==> src/rtl/keccak_iota_seq.sv <==
// keccak_iota_seq: round sequencer and iota XOR stage for the slice-parallel Keccak-f[1600] datapath.
// Define KECCAK_IOTA_ABORT_EN to add the abort input that cancels a permutation in flight.
module keccak_iota_seq #(
   parameter int unsigned PARALLEL_SLICES   = 16,
   parameter int unsigned NUM_SUB_ROUNDS    = 64 / PARALLEL_SLICES,
   parameter int unsigned ROUND_COUNT_WIDTH = $clog2(25 * NUM_SUB_ROUNDS),
   parameter int unsigned MAX_ROUND_COUNT   = 25 * NUM_SUB_ROUNDS - 1
) (
   input  logic                         clk,
   input  logic                         rst,
   input  logic                         start,
`ifdef KECCAK_IOTA_ABORT_EN
   input  logic                         abort,
`endif
   output logic                         busy,
   output logic                         done,
   output logic [ROUND_COUNT_WIDTH-1:0] rc_idx,
   input  logic [PARALLEL_SLICES-1:0]   rc_in,
   input  logic                         in_valid,
   output logic                         in_ready,
   input  logic [PARALLEL_SLICES-1:0]   in_data,
   output logic                         out_valid,
   input  logic                         out_ready,
   output logic [PARALLEL_SLICES-1:0]   out_data
);

   localparam logic [1:0] S_IDLE  = 2'd0;
   localparam logic [1:0] S_RUN   = 2'd1;
   localparam logic [1:0] S_FLUSH = 2'd2;
   localparam logic [1:0] S_DONE  = 2'd3;

   localparam logic [ROUND_COUNT_WIDTH-1:0] K_FIRST = ROUND_COUNT_WIDTH'(NUM_SUB_ROUNDS);
   localparam logic [ROUND_COUNT_WIDTH-1:0] K_LAST  = ROUND_COUNT_WIDTH'(MAX_ROUND_COUNT);
   localparam logic [ROUND_COUNT_WIDTH-1:0] K_ONE   = ROUND_COUNT_WIDTH'(1);

   logic [1:0]                   state_q;
   logic [1:0]                   state_nxt;
   logic [ROUND_COUNT_WIDTH-1:0] k_q;
   logic [ROUND_COUNT_WIDTH-1:0] k_nxt;
   logic                         accept_c;
   logic                         abort_c;
   logic                         abort_hit_c;

`ifdef KECCAK_IOTA_ABORT_EN
   assign abort_c = abort;
`else
   assign abort_c = 1'b0;
`endif

   // State register
   always_ff @(posedge clk) begin
      if (rst) state_q <= S_IDLE;
      else     state_q <= state_nxt;
   end

   // Next state, step counter update and ROM index selection
   always_comb begin
      state_nxt   = state_q;
      k_nxt       = k_q;
      rc_idx      = K_LAST;
      in_ready    = 1'b0;
      accept_c    = 1'b0;
      abort_hit_c = abort_c && ((state_q == S_RUN) || (state_q == S_FLUSH));
      case (state_q)
         S_IDLE: begin
            if (start) begin
               state_nxt = S_RUN;
               k_nxt     = K_FIRST;
               rc_idx    = K_FIRST - K_ONE;
            end
         end
         S_RUN: begin
            in_ready = !out_valid || out_ready;
            accept_c = in_valid && in_ready && !abort_c;
            // Prefetch the next constant on accept, otherwise keep the ROM pointed at the current one
            if (accept_c) begin
               rc_idx = k_q;
               if (k_q == K_LAST) state_nxt = S_FLUSH;
               else               k_nxt     = k_q + K_ONE;
            end else begin
               rc_idx = k_q - K_ONE;
            end
         end
         S_FLUSH: begin
            if (out_valid && out_ready) state_nxt = S_DONE;
         end
         S_DONE: begin
            state_nxt = S_IDLE;
         end
         default: begin
            state_nxt = S_IDLE;
         end
      endcase
      if (abort_hit_c) state_nxt = S_IDLE;
      if (rst) rc_idx = K_LAST;
   end

   // Step counter, iota output register and status flags
   always_ff @(posedge clk) begin
      if (rst) begin
         k_q       <= K_FIRST;
         out_valid <= 1'b0;
         out_data  <= '0;
         busy      <= 1'b0;
         done      <= 1'b0;
      end else begin
         k_q  <= k_nxt;
         busy <= (state_nxt == S_RUN) || (state_nxt == S_FLUSH);
         done <= (state_nxt == S_DONE);
         if (abort_hit_c) begin
            out_valid <= 1'b0;
         end else if (accept_c) begin
            out_valid <= 1'b1;
            out_data  <= in_data ^ rc_in;
         end else if (out_ready) begin
            out_valid <= 1'b0;
         end
      end
   end

endmodule
==> config.mk <==
export PLATFORM = asap7
export DESIGN_NAME = keccak_iota_seq
export DESIGN_NICKNAME = d
export VERILOG_FILES = /design/src/rtl/keccak_iota_seq.sv
export SDC_FILE = /design/constraint.sdc
export NUM_CORES = 1
export LEC_CHECK = 0
export ABC_AREA = 0
export BUFFER_PORTS_ARGS = -buffer_cell BUFx4_ASAP7_75t_R
export CAP_MARGIN = 20
export CORE_MARGIN = 2
export CORE_UTILIZATION = 40
export CORNER = BC
export DETAILED_ROUTE_END_ITERATION = 12
export GPL_TIMING_DRIVEN = 0
export MAX_ROUTING_LAYER = M5
export PLACE_DENSITY = 0.72
export SLEW_MARGIN = 20
export SYNTH_ARGS = -nofsm -noshare
export SYNTH_HDL_FRONTEND = slang
export SYNTH_SLANG_ARGS = --single-unit
==> constraint.sdc <==
# times in ps, capacitances in fF
create_clock -name clk -period 200 [get_ports clk]
set_input_delay 0 -clock clk [delete_from_list [all_inputs] [get_ports clk]]
set_output_delay 0 -clock clk [all_outputs]
set_load 2 [all_outputs]
==> run_results.csv, run 1 <==
group,metric,value,unit
outcome,outcome,"complete, but fails checks",
outcome,violations,"negative setup slack",
timing,rsz0062_at_grt,"yes",
flow_run,maxCapViolCount,0,
timing,drv_slew,0,
clock_network,cts_buffers,3,
clock_network,htree_levels,1,
detailed_routing,drc_errors,0,
logic_synthesis,yosysSeqAreaShare,34.7,%
critical_path,worstSetupPathType,"flop to output port",
logic_synthesis,synthTopCellsByArea,"DFFHQNx1, XOR2x2, OA211x2",
placed_design,hpwl,429,um
detailed_routing,via_per_inst,5.61,
die,rows,27,
timing,clock.fmax,4.73,GHz
logic_synthesis,synth_top_area_cell,"DFFHQNx1",
logic_synthesis,synthTopCellsByCount,"DFFHQNx1, INVx1, NAND2x1",
power,powerDensity,14300,nW/um^2
finish,area.growth.synth_to_final,50.6,%
timing,period_minus_slack,212,ps
critical_path,cp_data_required_time,200,ps
finish,final_cells,351,
logic_synthesis,synth_fp_nets,223,
logic_synthesis,yosysTopAreaCellShare,34.7,%
critical_path,cp_max_fo,5,
placed_design,gp_congestion,0.579,
clock_network,cts-root-buf,"BUFx2",
timing,worst_slack,-11.6,ps
grt,grt-ovfl-total,0,
timing,finalSetupViolCount,2,
finish,drive_above_1_share,64.3,%
logic_synthesis,yosysMostFrequentCell,"DFFHQNx1",
clock_network,cts.path.max_buffers,2,
placed_design,io_buffers,62,
min_path,min_path_cells,4,
grt,grt_pass1_vias,1922,
logic_synthesis,syn_area_per_cell,0.127,sq um
logic_synthesis,ys_warn_count,1,
die,io_pins,64,
logic_synthesis,yosysUniqueCellTypes,24,
critical_path,start_kind,"flop",
die,core-area,55.5,sq um
detailed_routing,drt-wirelength-per-cell,1.61,um
detailed_routing,initialDrtViolationCount,38,
power,ir_drop,4.18,mV
clock_network,cts_tree,"done",
detailed_routing,routed_wirelength,565,um
grt,grt_start_max_net_pins,16,
logic_synthesis,netlist_area,23.6,sq um
power,leakage,25.0,nW
timing,setup_tns,-22.7,ps
die,die_area,136,sq um
die,die_w,11.7,um
grt,grt_pass1_wl,856,um
finish,num-nets-final,335,
min_path,hp-class,"input port to flop",
timing,finalCritPeriodShare,106,%
critical_path,arrival,212,ps
logic_synthesis,async_flop_share,0,%
finish,antenna_cells,0,
die,fp.dieH,11.7,um
clock_network,clock_latency,38,ps
logic_synthesis,synth_ff_type,"DFFHQNx1",
detailed_routing,drtAntennaViolNets,0,
detailed_routing,drtPass1Iterations,3,
clock_network,cts_sinks,28,
placed_design,numPlacedInstances,302,
timing,tightest_slew,37.9,ps
critical_path,cp-end-kind,"output port",
timing,fin_skew,3.11,ps
logic_synthesis,ys_seq_elements,28,
grt,grt_usage,6.27,%
timing,maxSlewHeadroom,88.2,%
detailed_routing,vias,1968,
critical_path,r2r_cells,7,
timing,hold_violations,0,
die,start_util,42.4,%
logic_synthesis,syn_inst,186,
clock_network,clk_pin_slew,35,ps
-- stage by stage --
| stage | power, mW | instance area [sq um] | setup slack, ps | hold WS, ps | utilization (%) |
|---|---|---|---|---|---|
| 2_1_floorplan | 0.332 | 23.6 | 19.3 | 9.16 | - |
| 3_3_place_gp | 0.388 | 31.5 | 2.72 | 15.3 | 56.7 |
| 3_5_place_dp | 0.389 | 31.5 | 2.37 | 15.7 | 56.7 |
| 4_1_cts | 0.496 | 33.7 | -11.9 | 0.0982 | 60.8 |
| 5_1_grt | 0.522 | 35.5 | -18.0 | 3.55 | 63.9 |
| 6_report | 0.508 | 35.5 | -11.6 | 3.77 | 63.9 |
-- layout make-up --
class | instances | area (sq um)
inverter | 27 | 1.21
tap | 54 | 1.57
timing repair buffer | 107 | 9.80
sequential | 28 | 8.18
multi-input combinational | 119 | 13.3
fill | 281 | 20.0
buffer | 12 | 1.09
clock buffer | 4 | 0.335
-- worst paths after layout --
check / startpoint / end / slack [ps]
setup / recovery: out_valid / rc_idx[6] / -12
hold reg to reg: k_q[1] / k_q[1] / 58
setup reg to reg: k_q[0] / k_q[0] / 7
hold / removal: out_ready / done / 4
-- cell usage in the layout (no fill, tap or decap), drive strengths merged --
cell / n
AO21: 3
OAI21: 2
AND2: 8
AND3: 5
AND4: 2
INV: 27
XOR2: 17
OA21: 13
AO22: 1
BUF: 123
XNOR2: 6
OR5: 1
NAND2: 22
OR4: 2
NOR2: 6
AOI21: 2
DFFHQN: 28
OR3: 7
OR2: 1
OA211: 20
NOR3: 1
-- routing by layer --
metal,vias up,global-route usage (%),routed length [um]
M7,-,-,0
M6,0,-,0
M5,0,3.95,65
M4,49,1.73,46
M3,99,9.43,261
M2,994,8.61,192
M1,826,-,-
-- where the power goes --
part / total [mW] / internal (mW) / leakage, nW / switching, mW
registers: 0.233 / 0.226 / 4.58 / 0.00751
clock network: 0.0986 / 0.0327 / 0.217 / 0.0659
logic: 0.176 / 0.114 / 20.2 / 0.0625
total: 0.508 / 0.372 / 25.0 / 0.136
-- worst max-delay path, cell delays in order, from the launching register on --
cell and delay (ps):
DFFHQNx1 46, OAI21x1 14, AND4x2 32, AND4x1 25
XNOR2x2 25, OA21x2 17, BUFx6f 12
-- flip-flops by register name, indices dropped and copies added, names as in the netlist --
| register | count |
|---|---|
| done | 1 |
| state_q | 2 |
| busy | 1 |
| out_data | 16 |
| out_valid | 1 |
| k_q | 7 |
-- timing repair --
action / CTS / global route
setup buffers: 5 / 2
pin swaps: 5 / 1
gates resized for setup: 8 / 5
hold endpoints to repair: 13 / 12
cloned: 0 / 1
setup endpoints to repair: 5 / 19
hold buffers: 18 / 20
-- kinds of logic after synthesis --
| family | count (synthesis) | share of synthesized area, % |
|---|---|---|
| flops | 28 | 34.7 |
| simple gates | 55 | 21.2 |
| xor+xnor | 23 | 15.7 |
| buf+inv | 39 | 9.28 |
| compound gates | 41 | 19.2 |
Note: power is estimated with default switching activity, not from simulation.
==> run 2: changes to the inputs <==
PLACE_DENSITY = 0.74   (was 0.72)
clock period = 170 ps   (was 200 ps; I/O delays follow)
==> run 2 against run 1 <==
Net effect: the run still ends with negative setup slack unresolved; critical path depth unchanged; via count up 6.1%; register-to-register slack worse by 23 ps; non-clock buffer count up 12; sequential share of layout area down 1.9 points; final area up 8.8%; largest power group unchanged; power up 23%; first-iteration DRC count down 58%.
==> run_results.csv, run 2 (same netlist as run 1, synthesis figures left out) <==
group,metric,value,unit
outcome,outcome,"complete, but fails checks",
outcome,violations,"negative setup slack",
placed_design,dp_slack,-25.2,ps
timing,fin_skew,3.30,ps
detailed_routing,routed_wirelength,595,um
detailed_routing,drt-wirelength-per-cell,1.64,um
finish,fill_cells,261,
die,die_w,11.7,um
detailed_routing,drtPass1Iterations,2,
timing,clock.fmax,4.75,GHz
power,pwr-share-comb,38.1,%
finish,largest_register_ff_count,16,
power,p_int,0.449,mW
timing,rsz0062_at_grt,"yes",
placed_design,io_buffers,62,
die,rows,27,
die,io_pins,64,
die,die_area,136,sq um
finish,ff_latch_area,8.18,sq um
detailed_routing,via_per_inst,5.75,
critical_path,start_kind,"flop",
timing,tightest_slew,37.2,ps
grt,grt_start_max_net_pins,17,
clock_network,cts-root-buf,"BUFx2",
timing,maxSlewHeadroom,88.4,%
finish,layout_common_cells,"BUFx4, BUFx2, DFFHQNx1",
detailed_routing,initialDrtViolationCount,16,
power,ir_drop,4.43,mV
grt,grt_usage,6.69,%
critical_path,worstPathCellList,"OAI21x1 -> AND4x2 -> AND4x1 -> XNOR2x2 -> OA21x2 -> BUFx6f",
timing,period_minus_slack,211,ps
min_path,hp-class,"input port to flop",
grt,grt_pass1_vias,1987,
timing,drv_slew,0,
finish,regMostFlops,"out_data",
critical_path,cp-end-kind,"output port",
power,power.share.sequential,44.5,%
detailed_routing,vias,2089,
clock_network,clock_latency,39,ps
placed_design,numPlacedInstances,302,
clock_network,cts_tree,"done",
detailed_routing,routed.top_layer,"M5",
critical_path,cp_max_fo,3,
critical_path,cp_data_required_time,170,ps
critical_path,arrival,211,ps
detailed_routing,drt-m2-wl,203,um
critical_path,slowest_stage,"DFFHQNx1",
clock_network,cts_sinks,28,
finish,antenna_cells,0,
timing,finalCritPeriodShare,124,%
placed_design,hpwl,427,um
critical_path,worstSetupPathType,"flop to output port",
clock_network,cts.path.max_buffers,2,
power,leakage,29.2,nW
timing,worst_slack,-40.6,ps
finish,area.growth.synth_to_final,63.8,%
detailed_routing,m3_length,289,um
placed_design,gp_congestion,0.538,
detailed_routing,drtAntennaViolNets,0,
timing,hold_violations,0,
die,core-area,55.5,sq um
finish,multi_input_area,14.2,sq um
clock_network,clk_pin_slew,37,ps
power,clockPowerShare,17.4,%
clock_network,htree_levels,1,
critical_path,slowest_delay,46,ps
grt,grt-ovfl-total,0,
power,p_switching,0.174,mW
clock_network,cts_buffers,3,
power,powerDensity,16100,nW/um^2
finish,drive_above_1_share,70.2,%
finish,utilization,69.5,%
finish,final_cells,363,
detailed_routing,drc_errors,0,
finish,final_cell_area,38.6,sq um
timing,setup_tns,-474,ps
power,power,0.623,mW
placed_design,place_area,31.6,sq um
flow_run,maxCapViolCount,0,
grt,grt_pass1_wl,915,um
finish,top_regs,"out_data: 16 flops, k_q: 7 flops, state_q: 2 flops",
detailed_routing,wl_m4,45,um
die,fp.dieH,11.7,um
finish,final_common_cell,"BUFx4",
die,start_util,42.4,%
timing,finalSetupViolCount,31,
finish,num-nets-final,347,
power,netSwitchingFraction,27.9,%
timing,holdWs,2.32,ps
run 2: per-layer routing:
metal	vias up	GRT usage [%]
M7	-	-
M6	0	-
M5	0	3.47
M4	42	1.82
M3	110	10.1
M2	1088	9.80
M1	849	-
run 2: final cells by class:
class | instances | area share (%)
clock buffers | 3 | 0.567
plain buffers | 12 | 3.89
clock inverters | 1 | 0.189
multi-input cells | 119 | 36.8
flip-flops and latches | 28 | 21.2
well taps | 54 | 4.08
repair buffers | 119 | 30.1
inverters | 27 | 3.21
run 2: worst paths after layout:
path | from | end | slack [ps] | depth (start not counted)
worst max-delay path | out_valid | rc_idx[6] | -41 | 6
worst min-delay path | out_ready | done | 2 | 4
worst max register to register | out_valid | out_data[6] | -17 | 8
worst min register to register | k_q[1] | k_q[1] | 58 | 2
run 2: critical path, delay by kind of cell (launching register included):
kind | cells | cell delay [ps]
AND/OR/NAND/NOR | 2 | 53
flip-flops | 1 | 46
AO/OA/AOI/OAI | 2 | 33
XOR/XNOR | 1 | 25
buffers and inverters | 1 | 12
run 2: repair_timing:
item,CTS,global route
gates cloned,1,0
resized for setup,37,9
endpoints found under the setup margin,26,33
pin swaps,22,12
hold buffers,32,6
hold endpoints to repair,19,4
setup buffers,13,6
run 2: power by group through the flow:
stage | combinational, mW | sequential, mW | clock (mW)
CTS | 0.221 | 0.276 | 0.109
floorplan | 0.108 | 0.284 | 0
global placement | 0.175 | 0.284 | 0
finish | 0.237 | 0.277 | 0.109
detailed placement | 0.175 | 0.284 | 0
global route | 0.246 | 0.278 | 0.116
==> run 3: changes to the inputs <==
CORE_ASPECT_RATIO = 1.2   (was not set)
CORE_MARGIN = not set   (was 2)
==> run 3 against run 2 <==
Net effect: critical path depth did not move; routed wire length fell by 12%; first-iteration DRC count rose by 56%; clock power rose by 5%; power fell by 0.33%; final area fell by 1.2%; largest power group unchanged; global-route usage rose by 2.2 points; worst setup slack improved by 3.6 ps; maximum frequency rose by 1.7%; the run still ends with negative setup slack unresolved; cell count fell by 0.55%; highest routed layer unchanged; sequential power barely moved; via count fell by 6.0%.
==> run_results.csv, run 3 (same netlist as run 1, synthesis figures left out) <==
group,metric,value,unit
outcome,outcome,"complete, but fails checks",
outcome,violations,"negative setup slack",
die,die_area,93.7,sq um
timing,rsz0062_at_grt,"yes",
critical_path,slowest_stage,"DFFHQNx1",
power,pwr-share-comb,36.9,%
min_path,hp-class,"input port to flop",
power,netSwitchingFraction,26.8,%
grt,grt_pass1_vias,1950,
clock_network,htree_levels,1,
finish,drive_above_1_share,69.8,%
critical_path,worstPathCellList,"OAI21x1 -> AND4x2 -> AND4x1 -> XNOR2x2 -> OA21x2 -> BUFx6f",
clock_network,cts.path.max_buffers,2,
die,core-area,56.4,sq um
power,p_int,0.455,mW
detailed_routing,drt-m2-wl,177,um
clock_network,cts-root-buf,"BUFx2",
timing,holdWs,0.787,ps
critical_path,worstSetupPathType,"flop to output port",
detailed_routing,via_per_inst,5.44,
grt,grt_pass1_wl,824,um
die,fp.dieH,10.4,um
clock_network,cts_tree,"done",
timing,finalSetupViolCount,30,
detailed_routing,vias,1963,
die,die_w,9.01,um
detailed_routing,drc_errors,0,
power,clockPowerShare,18.4,%
detailed_routing,wl_m4,51,um
placed_design,hpwl,360,um
critical_path,cp-end-kind,"output port",
die,rows,30,
grt,grt_start_max_net_pins,16,
critical_path,slowest_delay,45,ps
detailed_routing,initialDrtViolationCount,25,
finish,area.growth.synth_to_final,61.9,%
timing,drv_slew,0,
finish,layout_common_cells,"BUFx4, BUFx2, DFFHQNx1",
clock_network,clock_latency,38,ps
power,ir_drop,5.13,mV
detailed_routing,drt-wirelength-per-cell,1.45,um
clock_network,clk_pin_slew,34,ps
placed_design,dp_slack,-24.5,ps
grt,grt-ovfl-total,0,
timing,finalCritPeriodShare,122,%
critical_path,arrival,207,ps
critical_path,start_kind,"flop",
power,power.share.sequential,44.6,%
finish,regMostFlops,"out_data",
timing,clock.fmax,4.83,GHz
detailed_routing,routed_wirelength,523,um
finish,final_common_cell,"BUFx4",
die,start_util,41.8,%
critical_path,cp_max_fo,3,
critical_path,path_buf_inv,1,
critical_path,cp_data_required_time,170,ps
timing,fin_skew,3.30,ps
critical_path,crit_family,"simple AND/OR/NAND/NOR gates",
timing,maxSlewHeadroom,89.2,%
timing,worst_slack,-37.0,ps
finish,top_regs,"out_data: 16 flops, k_q: 7 flops, state_q: 2 flops",
power,p_switching,0.166,mW
finish,largest_register_ff_count,16,
die,io_pins,64,
timing,period_minus_slack,207,ps
detailed_routing,drtAntennaViolNets,0,
flow_run,maxCapViolCount,0,
finish,antenna_cells,0,
power,leakage,28.8,nW
clock_network,cts_buffers,3,
detailed_routing,m3_length,268,um
power,powerDensity,16300,nW/um^2
timing,tightest_slew,34.5,ps
placed_design,gp_congestion,0.547,
clock_network,cts_sinks,28,
placed_design,io_buffers,62,
timing,hold_violations,0,
grt,grt_usage,8.92,%
finish,num-nets-final,339,
detailed_routing,drtPass1Iterations,3,
## run 3: changes by cell type in the layout (fill, tap and decap cells not counted)
cell,before,now
BUFx2,46,39
BUFx6f,15,14
DFFHQNx2,1,2
INVx4,1,0
BUFx4,55,56
DFFHQNx1,27,26
## run 3: metal layers
| layer | part of all wire, % | global-route usage, % | vias to the layer above |
|---|---|---|---|
| M1 | - | - | 833 |
| M2 | 34 | 12.6 | 994 |
| M3 | 51 | 14.7 | 105 |
| M4 | 9.8 | 3.33 | 31 |
| M5 | 5.0 | 2.65 | 0 |
| M6 | 0 | - | 0 |
| M7 | 0 | - | - |
## run 3: layout make-up
type | count | area [sq um]
tap | 60 | 1.75
buffer | 12 | 1.52
sequential | 28 | 8.19
fill | 269 | 18.3
multi-input combinational | 119 | 14.2
timing repair buffer | 111 | 10.9
clock buffer | 4 | 0.335
inverter | 27 | 1.22
## run 3: worst register-to-register path, stage delays in order (launching register included)
cell and delay (ps):
DFFHQNx1 46, OAI21x1 12, BUFx3 17, BUFx6f 15, OR3x1 23, BUFx6f 19, BUFx12f 17, NAND2x1 9
OA211x2 20
## run 3: metrics by stage
stage / util, % / cells / power, mW / setup TNS [ps] / cell area, sq um
2_1_floorplan: - / 186 / 0.392 / -17.5 / 23.7
3_3_place_gp: 56.3 / 308 / 0.457 / -179 / 31.8
3_5_place_dp: 56.3 / 308 / 0.458 / -189 / 31.8
4_1_cts: 64.3 / 345 / 0.603 / -375 / 36.3
5_1_grt: 67.6 / 361 / 0.636 / -575 / 38.1
6_report: 67.6 / 361 / 0.621 / -423 / 38.1
## run 3: final timing paths
path / from / end / slack (ps) / cells past startpoint
max: out_valid / rc_idx[6] / -37 / 6
min: in_data[12] / out_data[12] / 0.8 / 3
max reg2reg: out_valid / out_data[13] / -15 / 8
min reg2reg: out_data[7] / out_data[7] / 59 / 2
## run 3: power by group through the flow
| stage | registers, mW | logic, mW | clock network [mW] |
|---|---|---|---|
| final | 0.277 | 0.229 | 0.114 |
| after global routing | 0.278 | 0.238 | 0.120 |
| after CTS | 0.276 | 0.210 | 0.117 |
| after detailed placement | 0.284 | 0.173 | 0 |
| after global placement | 0.284 | 0.173 | 0 |
| after floorplan | 0.284 | 0.108 | 0 |
## run 3: timing repair
action                                  in CTS  in global routing
pin swaps                                   23                 18
resized for setup                           35                 13
gates cloned                                 2                  0
endpoints found under the hold margin       14                  8
setup buffers                               12                  3
endpoints found under the setup margin      28                 34
hold buffers                                19                 13
